## src/rtl/sdrstick_tx_feeder.sv

```systemverilog
// Transmit sample feeder: pops I/Q word pairs from the TX FIFO once per sample
// period and presents them as 16-bit samples with a tx_valid strobe.
module sdrstick_tx_feeder (
  input  logic        clk,
  input  logic        reset,
  input  logic [31:0] fifo_readdata,
  input  logic [10:0] fifo_level,
  output logic        fifo_read,
  input  logic [2:0]  ctl_address,
  input  logic        ctl_read,
  output logic [31:0] ctl_readdata,
  input  logic        ctl_write,
  input  logic [31:0] ctl_writedata,
  output logic [15:0] tx_i,
  output logic [15:0] tx_q,
  output logic        tx_valid,
  output logic        underrun
);

  typedef enum logic [2:0] {
    S_IDLE, S_WAIT, S_RD_Q, S_CAP_I, S_CAP_Q, S_OUT
  } state_t;

  state_t      state, state_n;
  logic        enable;
  logic [15:0] period;
  logic [15:0] eff_period;
  logic [15:0] cnt;
  logic        tick;
  logic [31:0] underruns;
  logic [31:0] samples;
  logic        uflag, uflag_n;
  logic        fifo_read_n, underrun_n, tx_valid_n;
  logic [15:0] cap_i, cap_q;
  logic        busy;
  logic        ctrl_wr, clr_underruns;

  assign eff_period    = (period < 16'd8) ? 16'd8 : period;
  assign tick          = enable && (cnt == 16'd0);
  assign busy          = (state != S_IDLE) && (state != S_WAIT);
  assign ctrl_wr       = ctl_write && (ctl_address == 3'd0);
  assign clr_underruns = ctrl_wr && ctl_writedata[1];

  always_ff @(posedge clk or posedge reset) begin
    if (reset) begin
      cnt <= 16'd639;
    end else if (!enable || cnt == 16'd0) begin
      cnt <= eff_period - 16'd1;
    end else begin
      cnt <= cnt - 16'd1;
    end
  end

  always_comb begin
    state_n     = state;
    fifo_read_n = 1'b0;
    underrun_n  = 1'b0;
    tx_valid_n  = 1'b0;
    uflag_n     = uflag;
    case (state)
      S_IDLE: if (enable) state_n = S_WAIT;
      S_WAIT: begin
        if (!enable) begin
          state_n = S_IDLE;
        end else if (tick) begin
          state_n = S_RD_Q;
          if (fifo_level >= 11'd2) begin
            fifo_read_n = 1'b1;
            uflag_n     = 1'b0;
          end else begin
            uflag_n    = 1'b1;
            underrun_n = 1'b1;
          end
        end
      end
      S_RD_Q: begin
        fifo_read_n = !uflag;
        state_n     = S_CAP_I;
      end
      S_CAP_I: state_n = S_CAP_Q;
      S_CAP_Q: state_n = S_OUT;
      S_OUT: begin
        tx_valid_n = 1'b1;
        state_n    = enable ? S_WAIT : S_IDLE;
      end
      default: state_n = S_IDLE;
    endcase
  end

  always_ff @(posedge clk or posedge reset) begin
    if (reset) begin
      state     <= S_IDLE;
      fifo_read <= 1'b0;
      underrun  <= 1'b0;
      tx_valid  <= 1'b0;
      uflag     <= 1'b0;
      cap_i     <= 16'd0;
      cap_q     <= 16'd0;
      tx_i      <= 16'd0;
      tx_q      <= 16'd0;
      samples   <= 32'd0;
    end else begin
      state     <= state_n;
      fifo_read <= fifo_read_n;
      underrun  <= underrun_n;
      tx_valid  <= tx_valid_n;
      uflag     <= uflag_n;
      // FIFO data arrives one cycle after each pop, so I lands in CAP_I and Q in CAP_Q
      if (state == S_CAP_I) cap_i <= uflag ? 16'd0 : fifo_readdata[23:8];
      if (state == S_CAP_Q) cap_q <= uflag ? 16'd0 : fifo_readdata[23:8];
      if (state == S_OUT) begin
        tx_i <= cap_i;
        tx_q <= cap_q;
        if (!uflag) samples <= samples + 32'd1;
      end
    end
  end

  always_ff @(posedge clk or posedge reset) begin
    if (reset) begin
      enable       <= 1'b0;
      period       <= 16'd640;
      underruns    <= 32'd0;
      ctl_readdata <= 32'd0;
    end else begin
      if (ctrl_wr) enable <= ctl_writedata[0];
      if (ctl_write && ctl_address == 3'd1) period <= ctl_writedata[15:0];
      // a clear landing on the same cycle as an underrun leaves the count at zero
      if (clr_underruns) begin
        underruns <= 32'd0;
      end else if (underrun_n && underruns != 32'hFFFF_FFFF) begin
        underruns <= underruns + 32'd1;
      end
      if (ctl_read && !ctl_write) begin
        case (ctl_address)
          3'd0:    ctl_readdata <= {31'd0, enable};
          3'd1:    ctl_readdata <= {16'd0, period};
          3'd2:    ctl_readdata <= underruns;
          3'd3:    ctl_readdata <= samples;
          3'd4:    ctl_readdata <= {31'd0, busy};
          default: ctl_readdata <= 32'd0;
        endcase
      end
    end
  end

endmodule

```

## config.mk

```make
export PLATFORM = ihp-sg13g2
export DESIGN_NAME = sdrstick_tx_feeder
export DESIGN_NICKNAME = d
export VERILOG_FILES = /design/src/rtl/sdrstick_tx_feeder.sv
export SDC_FILE = /design/constraint.sdc
export NUM_CORES = 1
export LEC_CHECK = 0
export ABC_CLOCK_PERIOD_IN_PS = 6600
export BUFFER_PORTS_ARGS = -buffer_cell sg13g2_buf_2
export CAP_MARGIN = 20
export CORE_MARGIN = 20
export CORE_UTILIZATION = 30
export CTS_BUF_LIST = sg13g2_buf_8
export DETAILED_ROUTE_END_ITERATION = 7
export PLACE_DENSITY = 0.53
export SKIP_LAST_GASP = 1
export SYNTH_ARGS = -nofsm -noshare
export SYNTH_HDL_FRONTEND = slang
export SYNTH_SLANG_ARGS = --single-unit
```

## constraint.sdc

```tcl
create_clock -name clk -period 6.6 [get_ports clk]
set_clock_uncertainty 0.1 [all_clocks]
set_input_delay 1.32 -clock clk [delete_from_list [all_inputs] [get_ports clk]]
set_output_delay 1.32 -clock clk [all_outputs]
set_load 0.005 [all_outputs]
```

=== Yosys cells after proc, flatten, opt, wreduce, memory -nomap -nowiden ===
Index checks and enable logic that the tools add are counted.

* Flip-flop bits (word level): 200
* Latch bits: 0
* Bits in writable memories: 0
* Bits in read-only memories: 0
* Input bits: 82
* Output and inout bits: 67
* Word-level logic and storage cells: 74
* Memories kept: 0

* Add/sub/neg operators: 4
* $mul: 0
* Divide/modulo/power cells: 0
* $lt $le $gt $ge: 2
* Equality and inequality tests: 13
* Shifts and indexed selects: 0
* Muxes and demuxes: 20
* Bitwise logic cells: 1
* Reductions and logical operators: 19

{| class="wikitable"
|+ Operator list
! cell !! count
|-
| $pmux 32 s5 || 1
|-
| $add 32x1->32 const B || 2
|-
| $mux 32 || 2
|-
| $mux 16 || 3
|-
| $ne 32x32->1 const B || 1
|-
| $sub 16x1->16 const B || 2
|-
| $pmux 3 s6 || 1
|-
| $logic_not 16->1 || 1
|-
| $lt 16x4->1 const B || 1
|-
| $eq 3x2->1 const B || 4
|-
| $ge 11x2->1 const B || 1
|-
| $eq 3x3->1 const B || 3
|-
| $mux 1 || 9
|-
| $mux 3 || 3
|-
| $logic_and 1x1->1 || 7
|-
| $eq 3x1->1 const B || 2
|-
| $logic_not 3->1 || 2
|-
| $reduce_and 2->1 || 2
|-
| $logic_not 1->1 || 3
|-
| $ne 3x1->1 const B || 1
|-
| $ne 3x3->1 const B || 1
|-
| $reduce_and 3->1 || 1
|-
| $reduce_bool 3->1 || 1
|-
| $ne 2x2->1 const B || 1
|-
| other kinds (4) || 4
|}

=== Longest topological paths before layout ===
Gate-level depths: netlist of the first run.

* Word-level depth: 8
* Depth in mapped cells: 10
* Gate-level depth less buffers: 6

=== Worst setup path after synthesis of the first run ===
No wires, ideal clock.

* Path kind: input to register
* From: in fifo_level[2]
* To: reg underruns[11]
* Library setup time: 0.127 ns
* Arrival time: 2.271 ns
* Required time: 6.373 ns
* Setup slack: 4.103 ns
* Stages on the path: 7
* Path buffers: 1
* Cell sequence: nor4_1 > nand3_1 > nor4_2 > buf_4 > nand3_1 > or3_1 > a21oi_1

* Word-level cells in the longest chain between the ends: 7

{| class="wikitable"
|+ RTL lines
! element !! line !! text
|-
| from (decl) || 7 || <nowiki>input logic [10:0] fifo_level,</nowiki>
|-
| $ge 11x2->1 || 67 || <nowiki>if (fifo_level >= 11'd2) begin</nowiki>
|-
| $mux 1 || 67 ||
|-
| $mux 1 || 65 || <nowiki>end else if (tick) begin</nowiki>
|-
| $mux 1 || 63 || <nowiki>if (!enable) begin</nowiki>
|-
| $mux 1 || 60 || <nowiki>case (state)</nowiki>
|-
| $logic_and 1x1->1 || 131 || <nowiki>end else if (underrun_n && underruns != 32'hFFFF_FFFF) begin</nowiki>
|-
| $reduce_bool 2->1 (no source line) || - ||
|-
| to (signal assigned) || 132 || <nowiki>underruns <= underruns + 32'd1;</nowiki>
|-
| to (decl) || 30 || <nowiki>logic [31:0] underruns;</nowiki>
|}

Every way passes these cells.
A chain may end at the register's enable or synchronous reset.

=== Worst setup path in the final report of the first run ===
* From: in fifo_level[2]
* To: reg underruns[30]

The elaborated chain is that of the path after synthesis.

==> summary.txt, run 1 <==
Drt
  – Antenna-violating nets left: 0
  – Vias: between 6000 and 7000
  – Final WL: between 30000 and 40000 um
  – DRC errors left: 0
  – Drt initial violations: ~240
  – Vias per std cell: 6.286
  – Drt first pass iters: 4
  – DR WL/cell: approximately 32 um

Cells and area
  – P&R area growth vs syn: 13.32%
  – N_diodes: 0
  – Fillcell total: around 3600
  – Layout Utilization: between 30% and 40%
  – Final net count: between 1000 and 1500
  – Layout cell share with drive strength beyond 1: roughly 16%

Critical path
  – Worst path buffer plus inverter count: 3
  – Critical path, cell by cell: buf_2 -> nor4_1 -> nand3_1 -> nor4_2 -> buf_1 -> buf_1 -> and2_1 -> and4_1 -> mux2_1
  – WS Path Type: in2reg
  – Worst path most repeated cell: buf_1
  – Crit path depth: 9
  – Critical Path End Type: register
  – Worst path required time: roughly 6.7 ns
  – Max FO, Critical Path: 7
  – Critical Path Max Stage Delay: between 0.3 and 0.4 ns
  – Crit path DAT: between 3 and 4 ns
  – Slowest-stage cell, CP: nor4_1
  – Top delay family on crit path: simple AND/OR/NAND/NOR gates
  – R2R cell count: 8
  – Startpoint Class: input pin

Placement
  – Hpwl dp: 25540 um
  – Gp weighted congestion: slightly below 0.5
  – Setup WS pre-CTS: between 3 and 4 ns
  – IO buf count: between 100 and 150

Clock tree
  – Setup Fix Bufs, Post-CTS: 0
  – CTS clk-pin slew, worst paths: approximately 0.03 ns
  – CTS tree: built
  – Clk Latency, worst-skew pair: 0.31 ns
  – CTS Buf Count: just under 50
  – Root buffer cell: buf_8
  – Clk sinks: 200
  – CTS Hold Bufs: 0
  – H-tree lvl count: 5
  – Longest Clk Path Bufs: 3
  – Post-cts resize count: 0

Synth
  – Share of the synthesized area in the top cell type: between 50 and 60%
  – Compound-Gate Fraction of Synth Area: under 10%
  – Simple-gate share of the synthesized area: between 15 and 20%
  – XOR/XNOR share of the synthesized area: between 6 and 7%
  – Count leader, synth: dfrbpq_1
  – Post-Synthesis Cell Area: 17190 um^2
  – Ys flop type: dfrbpq_1
  – Main area contributors after synthesis: dfrbpq_1 57%, mux2_1 10%, xor2_1 3.6%
  – Synth Instances: 870
  – Sequential fraction of the synthesis area: between 50% and 60%
  – Synthesized Nets: ~950
  – Number of synthesized register bits: 200
  – Syn_area_per_cell: just under 20 um^2
  – Largest family of logic cells by synthesized area: simple AND/OR/NAND/NOR gates
  – Unique masters post-synth: 31
  – Synth top cells by count: 200 x dfrbpq_1, 96 x mux2_1, 64 x nand2_1, 53 x nor2_1, 52 x o21ai_1
  – Largest area contributor in the netlist: dfrbpq_1
  – Yosys warns: 1
  – Mux share of post-synthesis cell area: 10.14%

STA
  – RSZ-0062 raised after global routing: no
  – Slew Limit Fails: 0
  – F_max: between 0.3 and 0.4 GHz
  – # setup viols final: 0
  – Max-fanout violation count: 1
  – Hold Fails Final Rpt: 0
  – Slew headroom: about four fifths
  – Setup ws final: ~3.7 ns
  – Tmin final: around 3 ns
  – Setup tns final: 0 ns
  – Period utilisation layout: between 40 and 50%
  – Tightest Pin Transition: approximately 0.46 ns

Global route
  – Gr ovfl total: 0
  – First-pass GRT wire length: ~50000 um
  – Via count of the first global-routing pass: around 7300
  – Total GRT Usage: under 10%
  – Initial antenna violation count: 0
  – Largest net degree at the start of global routing: 17

Min path
  – Hold/Removal Path Class: reg2reg
  – Hold Path Stages: 2

Flow run
  – Max Cap Viol: 0

Die
  – Well Taps: 0
  – Core region area: around 56000 um^2
  – Die Y: 279.3 um
  – Initial core utilization: 30.68%
  – Site Rows: a little over 60
  – Die Wd: roughly 280 um
  – Die area: between 70000 and 80000 um^2
  – IO Pins: approximately 150

Status
  – Failing checks: max-fanout violations
  – Outcome: complete, but fails checks

Pwr
  – PwrDens: ~150 nW/um^2
  – Leakage power: 2386 nW
  – Power Total: around 0.0029 W
  – VDD IR max: between 3 and 4 mV
[per-stage QoR]
stage	std cells	area, um^2	hold slack (ns)
floorplan	870	17190	0.1614
global route	1056	19480	0.1956
detailed placement	999	18280	0.1763
finish	1056	19480	0.1778
global placement	999	18280	0.1734
CTS	1056	19480	0.1841
[area by class of cell]
cell class / instances / area (um^2) / share of cell area [%]
clock buffer: 49 / 1156 / 5.934
timing repair buffer: 193 / 1609 / 8.263
multi-input combinational: 592 / 6793 / 34.88
sequential: 200 / 9798 / 50.31
clock inverter: 8 / 43.55 / 0.2236
inverter: 14 / 76.20 / 0.3913
[metal layers]
layer	wire [um]	part of all wire, %	global-route usage (%)	vias up
Metal1	-	-	-	3549
Metal2	17160	52	13.15	3025
Metal3	15780	47	9.660	64
Metal4	349	1.0	0.005526	0
Metal5	0	0	0	-
[path summary, 6_finish.rpt]
path,start,endpoint,slack (ns)
setup / recovery,fifo_level[2],underruns[30],3.67
hold / removal,ctl_readdata[30],ctl_readdata[30],0.18
setup reg to reg,cnt[14],underruns[30],4.40
hold reg to reg,ctl_readdata[30],ctl_readdata[30],0.18
max in group asynchronous,reset,tx_q[1],3.87
min in group asynchronous,reset,ctl_readdata[25],1.28
[power breakdown]
group / switching [W] / internal, W
clock network: 0.000346 / 0.000548
logic: 0.0000982 / 0.0000881
registers: 0.0000546 / 0.00173
[worst reg2reg max path, stage by stage, from the launching register on]
cell      delay (ns)
dfrbpq_1        0.20
nor4_2          0.30
nand3_1         0.25
nor4_2          0.33
buf_1           0.22
buf_1           0.18
and2_1          0.17
and4_1          0.18
mux2_1          0.15
[sequential cells by signal, indices dropped and copies added (netlist names)]
name,cells
cap_i,16
tx_q,16
tx_valid,1
state,3
uflag,1
tx_i,16
period,16
ctl_readdata,32
cnt,16
enable,1
cap_q,16
samples,32
fifo_read,1
underrun,1
underruns,32
[placed cells by master, fill, tap and decap left out, drive strengths merged]
cell type	count
a21o	1
a21oi	20
a22oi	34
and2	23
and3	7
and4	12
buf	242
dfrbpq	200
inv	22
mux2	96
nand2	64
nand2b	7
nand3	41
nand3b	4
nand4	28
nor2	55
nor2b	31
nor3	17
nor4	11
o21ai	52
or2	3
or3	2
or4	4
xnor2	37
xor2	43
[cell families after synthesis]
family / count (synthesis)
multiplexers: 96
flip-flops: 200
AND/OR/NAND/NOR: 309
buffers and inverters: 78
XOR/XNOR: 80
AO/OA/AOI/OAI: 107
Power figures use the tool's default switching activity.
==> inputs of run 2 (changes only) <==
ABC_AREA = 1   (was not set)
ABC_CLOCK_PERIOD_IN_PS = 3000   (was 6600)
clock period = 3 ns   (was 6.6 ns; I/O delays follow)
==> summary.txt, run 2 <==
Cells and area
  – Most common cell after layout, fill and taps aside: dfrbpq_1 (unchanged)
  – Post-route insts no fill: 1268 (was 1056)
  – Final net count: 1344 (was 1132)
  – Most frequent cells in the layout: 199 x dfrbpq_1, 166 x buf_1, 127 x a21oi_1, 121 x buf_2, 120 x inv_1 (was 200 x dfrbpq_1, 115 x buf_2, 96 x mux2_1, 78 x buf_1, 64 x nand2_1)
  – Layout Utilization: 36.51% (was 34.76%)
  – Largest regs: ctl_readdata x32, samples x32, underruns x32 (unchanged)
  – P&R area growth vs syn: 18.54% (was 13.32%)
  – N_diodes: 0 (unchanged)
  – Layout cell share with drive strength beyond 1: 16.17% (was 16.48%)

Critical path
  – WS Path Type: reg2reg (was in2reg)
  – Worst reg2reg endpoint: samples[3] (was underruns[30])
  – Flop2flop setup slack: 0.11 ns (was 4.40 ns)
  – Max FO, Critical Path: 4 (was 7)
  – Startpoint Class: register (was input pin)
  – Worst path most repeated cell: buf_1 (unchanged)
  – Critical Path End Type: register (unchanged)
  – Slowest-stage cell, CP: dfrbpq_2 (was nor4_1)
  – R2R cell count: 37 (was 8)
  – Critical Path Max Stage Delay: 0.20 ns (was 0.32 ns)
  – Crit path DAT: 2.97 ns (was 3.02 ns)
  – Critical R2R Launch: state[2] (was cnt[14])
  – Crit path from: state[2] (was fifo_level[2])
  – Setup crit end: samples[3] (was underruns[30])
  – Worst path required time: 3.08 ns (was 6.69 ns)

Clock tree
  – Clk sinks: 200 (unchanged)
  – H-tree lvl count: 5 (unchanged)
  – Longest Clk Path Bufs: 3 (unchanged)
  – CTS Hold Bufs: 0 (unchanged)
  – Clk Latency, worst-skew pair: 0.31 ns (about the same)
  – CTS clk-pin slew, worst paths: 0.03 ns (about the same)
  – CTS tree: built (unchanged)
  – CTS Buf Count: 49 (unchanged)
  – Root buffer cell: buf_8 (unchanged)

Global route
  – Initial antenna violation count: 0 (unchanged)
  – First-pass GRT wire length: 51030 um (was 50670 um)
  – Largest net degree at the start of global routing: 17 (unchanged)
  – Via count of the first global-routing pass: 7738 (was 7274)
  – Total GRT Usage: 5.649% (was 5.623%)
  – Gr ovfl total: 0 (unchanged)

STA
  – Setup tns final: 0 ns (unchanged)
  – RSZ-0062 raised after global routing: yes (was no)
  – Hold Fails Final Rpt: 0 (unchanged)
  – Hold Slack: 0.1841 ns (was 0.1778 ns)
  – # setup viols final: 0 (unchanged)
  – Slew Limit Fails: 0 (unchanged)
  – Tmin final: roughly 2.9 ns
  – Slew headroom: 79.25% (was 81.75%)
  – Period utilisation layout: between 90 and 100%
  – F_max: about 0.35 GHz
  – Tightest Pin Transition: 0.5203 ns (was 0.4576 ns)
  – Max-fanout violation count: 1 (unchanged)

Synth
  – Post-Synthesis Cell Area: 16740 um^2 (was 17190 um^2)
  – Yosys warns: 1 (unchanged)
  – Main area contributors after synthesis: dfrbpq_1 59%, a21oi_1 6.9%, nand2_1 4.5% (was dfrbpq_1 57%, mux2_1 10%, xor2_1 3.6%)
  – Ys flop type: dfrbpq_1 (unchanged)
  – Syn_area_per_cell: 17.08 um^2 (was 19.75 um^2)
  – Number of synthesized register bits: 200 (unchanged)
  – Sequential fraction of the synthesis area: 58.54% (was 57.01%)
  – Unique masters post-synth: 31 (unchanged)
  – Synthesized Nets: 1062 (was 952)
  – Share of the synthesized area in the top cell type: 58.54% (was 57.01%)
  – Synth top cells by count: 200 x dfrbpq_1, 127 x a21oi_1, 114 x inv_1, 104 x nand2_1, 66 x nand3_1 (was 200 x dfrbpq_1, 96 x mux2_1, 64 x nand2_1, 53 x nor2_1, 52 x o21ai_1)
  – Synth Instances: 980 (was 870)
  – Count leader, synth: dfrbpq_1 (unchanged)
  – Largest area contributor in the netlist: dfrbpq_1 (unchanged)

Drt
  – DRC errors left: 0 (unchanged)
  – Vias per std cell: 5.963 (was 6.286)
  – Drt first pass iters: 4 (unchanged)
  – Drt initial violations: 293 (was 242)
  – Antenna-violating nets left: 0 (unchanged)
  – Vias: 7561 (was 6638)
  – DR WL/cell: 26.54 um (was 31.53 um)
  – Final WL: 33650 um (was 33300 um)

Die
  – Site Rows: 61 (was 62)
  – Die Wd: 276.2 um (was 279.3 um)
  – Die area: 76290 um^2 (was 78030 um^2)
  – Initial core utilization: 30.80% (was 30.68%)
  – Core region area: 54340 um^2 (was 56020 um^2)
  – Die Y: 276.2 um (was 279.3 um)
  – IO Pins: 149 (unchanged)
  – Well Taps: 0 (unchanged)

Min path
  – Hold Path Stages: 2 (unchanged)
  – Hold/Removal Path Class: reg2reg (unchanged)

Placement
  – Hpwl dp: 25550 um (was 25540 um)
  – Placed cell count: 1168 (was 999)
  – Gp weighted congestion: 0.5223 (was 0.4814)
  – IO buf count: 115 (unchanged)

Status
  – Outcome: complete, but fails checks (unchanged)
  – Failing checks: max-fanout violations (unchanged)

Pwr
  – Leakage power: 2248 nW (was 2386 nW)
  – Power Total: 0.007453 W (was 0.002868 W)
  – PwrDens: 375.6 nW/um^2 (was 147.3 nW/um^2)
  – VDD IR max: 11.79 mV (was 3.899 mV)

Flow run
  – Max Cap Viol: 0 (unchanged)
[run 2: worst min-delay path by stage]
stage	from	to	slack, ns
after floorplan	samples[6]	samples[6]	0.17
after global placement	tx_i[5]	tx_i[5]	0.18
after detailed placement	tx_q[10]	tx_q[10]	0.18
after CTS	tx_q[10]	tx_q[10]	0.19
after global routing	tx_q[10]	tx_q[10]	0.20
final	tx_i[12]	tx_i[12]	0.18
[run 2: critical path, delay by kind of cell (launching register included)]
family,cells,cell delay (ns)
xor+xnor,1,0.09
flops,1,0.20
buf+inv,32,2.10
simple gates,4,0.27
[run 2: cells by family (layout without fill, tap and decap cells)]
family | count (synthesis) | count (layout) | synth area share, %
and+or+nand+nor | 320 | 320 | 16.75
AOI/OAI and AO/OA | 231 | 231 | 13.09
DFF | 200 | 200 | 58.54
buffers and inverters | 174 | 462 | 6.678
xor gates and xnor gates | 47 | 47 | 4.076
muxes | 8 | 8 | 0.8673
[run 2: what timing repair did]
action / 4_1_cts / 5_1_grt
setup endpoints to repair: 0 / 36
setup buffers: 0 / 43
gates resized for setup: 0 / 10
[run 2: stage by stage]
step	setup WS, ns	area, um^2
detailed placement	0.1508	18290
floorplan	0.3707	16740
global placement	0.1557	18290
global route	-0.1050	19840
finish	0.1094	19840
CTS	0.1139	19480
[run 2: area by class of cell]
type,instances,area [um^2]
clock buffers,49,1156
clock inverters,8,43.55
fillers,3480,34500
inverters,115,631.4
multi-input cells,606,5855
flip-flops and latches,200,9800
repair buffers,290,2355
[run 2: report_power, final]
part | total [W] | internal, W | switching, W
Sequential | 0.00459 | 0.00439 | 0.000191
Clock | 0.00197 | 0.00121 | 0.000759
Combinational | 0.000901 | 0.000386 | 0.000515
[run 2: per-layer routing]
layer	global-route usage (%)	part of all wire [%]	routed length (um)
Metal2	13.32	52	17340
Metal3	9.632	46	15470
Metal4	0	2.3	784
Metal5	0	0.14	47
==> inputs of run 3 (changes only) <==
ABC_CLOCK_PERIOD_IN_PS = 3300   (was 3000)
clock period = 3.3 ns   (was 3 ns; I/O delays follow)
==> summary.txt, run 3 (synthesis gave the netlist of run 2 again) <==
Status
  – Outcome: complete, but fails checks (unchanged)
  – Failing checks: max-fanout violations (unchanged)

Pwr
  – Power Total: 0.006761 W (was 0.007453 W)
  – PwrDens: 350.0 nW/um^2 (was 375.6 nW/um^2)
  – VDD IR max: 4.705 mV (was 11.79 mV)
  – Leakage power: 2276 nW (was 2248 nW)

Cells and area
  – Post-route insts no fill: 1205 (was 1268)
  – N_diodes: 0 (unchanged)
  – Most common cell after layout, fill and taps aside: dfrbpq_1 (unchanged)
  – Largest regs: ctl_readdata x32, samples x32, underruns x32 (unchanged)
  – Layout cell share with drive strength beyond 1: 15.85% (was 16.17%)
  – Most frequent cells in the layout: 200 x dfrbpq_1, 127 x a21oi_1, 121 x inv_1, 116 x buf_2, 111 x buf_1 (was 199 x dfrbpq_1, 166 x buf_1, 127 x a21oi_1, 121 x buf_2, 120 x inv_1)
  – Final net count: 1281 (was 1344)
  – P&R area growth vs syn: 15.39% (was 18.54%)

Critical path
  – Slowest-stage cell, CP: dfrbpq_1 (was dfrbpq_2)
  – Max FO, Critical Path: 6 (was 4)
  – Critical Path Max Stage Delay: 0.25 ns (was 0.20 ns)
  – Startpoint Class: register (unchanged)
  – Crit path DAT: 3.07 ns (was 2.97 ns)
  – R2R cell count: 19 (was 37)
  – Critical path, cell by cell: nand2_1 -> nor3_1 -> nand4_1 -> buf_2 -> nor3_2 -> nand4_1 -> nor3_1 -> nand4_1 -> nor3_2 -> nand4_1 -> nor3_2 -> nand3_1 -> nor3_1 -> nand3_1 -> buf_1 -> buf_1 -> nand3_1 -> nand2_1 -> nor2_1
  – WS Path Type: reg2reg (unchanged)
  – Critical Path End Type: register (unchanged)
  – Worst path most repeated cell: nand4_1 (was buf_1)
  – Worst path required time: 3.38 ns (was 3.08 ns)

Global route
  – First-pass GRT wire length: 50200 um (was 51030 um)
  – Largest net degree at the start of global routing: 17 (unchanged)
  – Initial antenna violation count: 0 (unchanged)
  – Gr ovfl total: 0 (unchanged)
  – Total GRT Usage: 5.578% (was 5.649%)
  – Via count of the first global-routing pass: 7545 (was 7738)

Drt
  – Drt first pass iters: 4 (unchanged)
  – Vias per std cell: 5.984 (was 5.963)
  – Final WL: 32300 um (was 33650 um)
  – Routed wl Metal4: 381 um (was 784 um)
  – Vias: 7211 (was 7561)
  – Routed length on Metal3: 15340 um (was 15470 um)
  – DRC errors left: 0 (unchanged)
  – DR WL/cell: 26.81 um (was 26.54 um)
  – Drt initial violations: 289 (was 293)
  – Antenna-violating nets left: 0 (unchanged)
  – DRT Metal2 WL: 16570 um (was 17340 um)

Die
  – Core region area: 54340 um^2 (unchanged)
  – Die Wd: 276.2 um (unchanged)
  – Initial core utilization: 30.80% (unchanged)
  – Well Taps: 0 (unchanged)
  – Die area: 76290 um^2 (unchanged)
  – Site Rows: 61 (unchanged)
  – Die Y: 276.2 um (unchanged)
  – IO Pins: 149 (unchanged)

STA
  – Tightest Pin Transition: 0.4544 ns (was 0.5203 ns)
  – Max-fanout violation count: 1 (unchanged)
  – Hold Slack: 0.1874 ns (was 0.1841 ns)
  – Slew Limit Fails: 0 (unchanged)
  – F_max: 0.3337 GHz (was 0.3460 GHz)
  – Setup tns final: 0 ns (unchanged)
  – Slew headroom: 81.88% (was 79.25%)
  – Period utilisation layout: 90.82% (was 96.35%)
  – Tmin final: 2.997 ns (was 2.891 ns)
  – Setup ws final: 0.3030 ns (was 0.1094 ns)
  – Hold Fails Final Rpt: 0 (unchanged)
  – # setup viols final: 0 (unchanged)

Clock tree
  – Clk sinks: 200 (unchanged)
  – CTS tree: built (unchanged)
  – CTS Hold Bufs: 0 (unchanged)
  – Clk Latency, worst-skew pair: 0.31 ns (about the same)
  – CTS clk-pin slew, worst paths: 0.03 ns (about the same)
  – CTS Buf Count: 49 (unchanged)
  – Root buffer cell: buf_8 (unchanged)
  – H-tree lvl count: 5 (unchanged)
  – Longest Clk Path Bufs: 3 (unchanged)

Min path
  – Hold Path Stages: 2 (unchanged)
  – Hold/Removal Path Class: reg2reg (unchanged)

Placement
  – Hpwl dp: 25030 um (was 25550 um)
  – Placed cell count: 1145 (was 1168)
  – IO buf count: 115 (unchanged)
  – Gp weighted congestion: 0.5207 (was 0.5223)
  – Setup WS pre-CTS: 0.2465 ns (was 0.1508 ns)

Flow run
  – Max Cap Viol: 0 (unchanged)
## run 3: metrics by stage
step	cell area (um^2)	util [%]
6_report	19310	35.54
5_1_grt	19310	35.54
4_1_cts	19280	35.48
3_5_place_dp	18080	33.28
3_3_place_gp	18080	33.28
2_1_floorplan	16740	-
## run 3: final cells by class
cell class	count	area [um^2]
Inverter	115	629.6
Clock buffer	49	1156
Timing Repair Buffer	227	1858
Multi-Input combinational cell	606	5830
Sequential cell	200	9798
Clock inverter	8	43.55
Fill cell	3524	35030
## run 3: worst paths after layout
check	start	endpoint	slack (ns)
min in group asynchronous	reset	samples[31]	0.69
min reg2reg	tx_q[2]	tx_q[2]	0.19
max	underruns[0]	underruns[14]	0.30
max reg2reg	underruns[0]	underruns[14]	0.30
min	tx_q[2]	tx_q[2]	0.19
max in group asynchronous	reset	ctl_readdata[23]	1.75
## run 3: metal layers
layer / track usage [%] / vias to the layer above / share of wire [%]
Metal1: - / 3891 / -
Metal2: 13.01 / 3252 / 51
Metal3: 9.623 / 65 / 47
Metal4: 0 / 3 / 1.2
Metal5: 0 / - / 0.037
## run 3: critical path, delay by kind of cell (launching register included)
family / cells / cell delay, ns
flip-flops: 1 / 0.25
buffers and inverters: 3 / 0.43
AND/OR/NAND/NOR: 16 / 2.09
## run 3: power breakdown
| part | internal (W) | total, W | switching [W] |
|---|---|---|---|
| clock | 0.00110 | 0.00180 | 0.000700 |
| combinational | 0.000344 | 0.000799 | 0.000455 |
| sequential | 0.00399 | 0.00416 | 0.000170 |
| total | 0.00543 | 0.00676 | 0.00132 |
## run 3: what timing repair did
item | 4_1_cts | 5_1_grt
setup buffers | 0 | 3
endpoints found under the setup margin | 0 | 32
resized for setup | 0 | 1
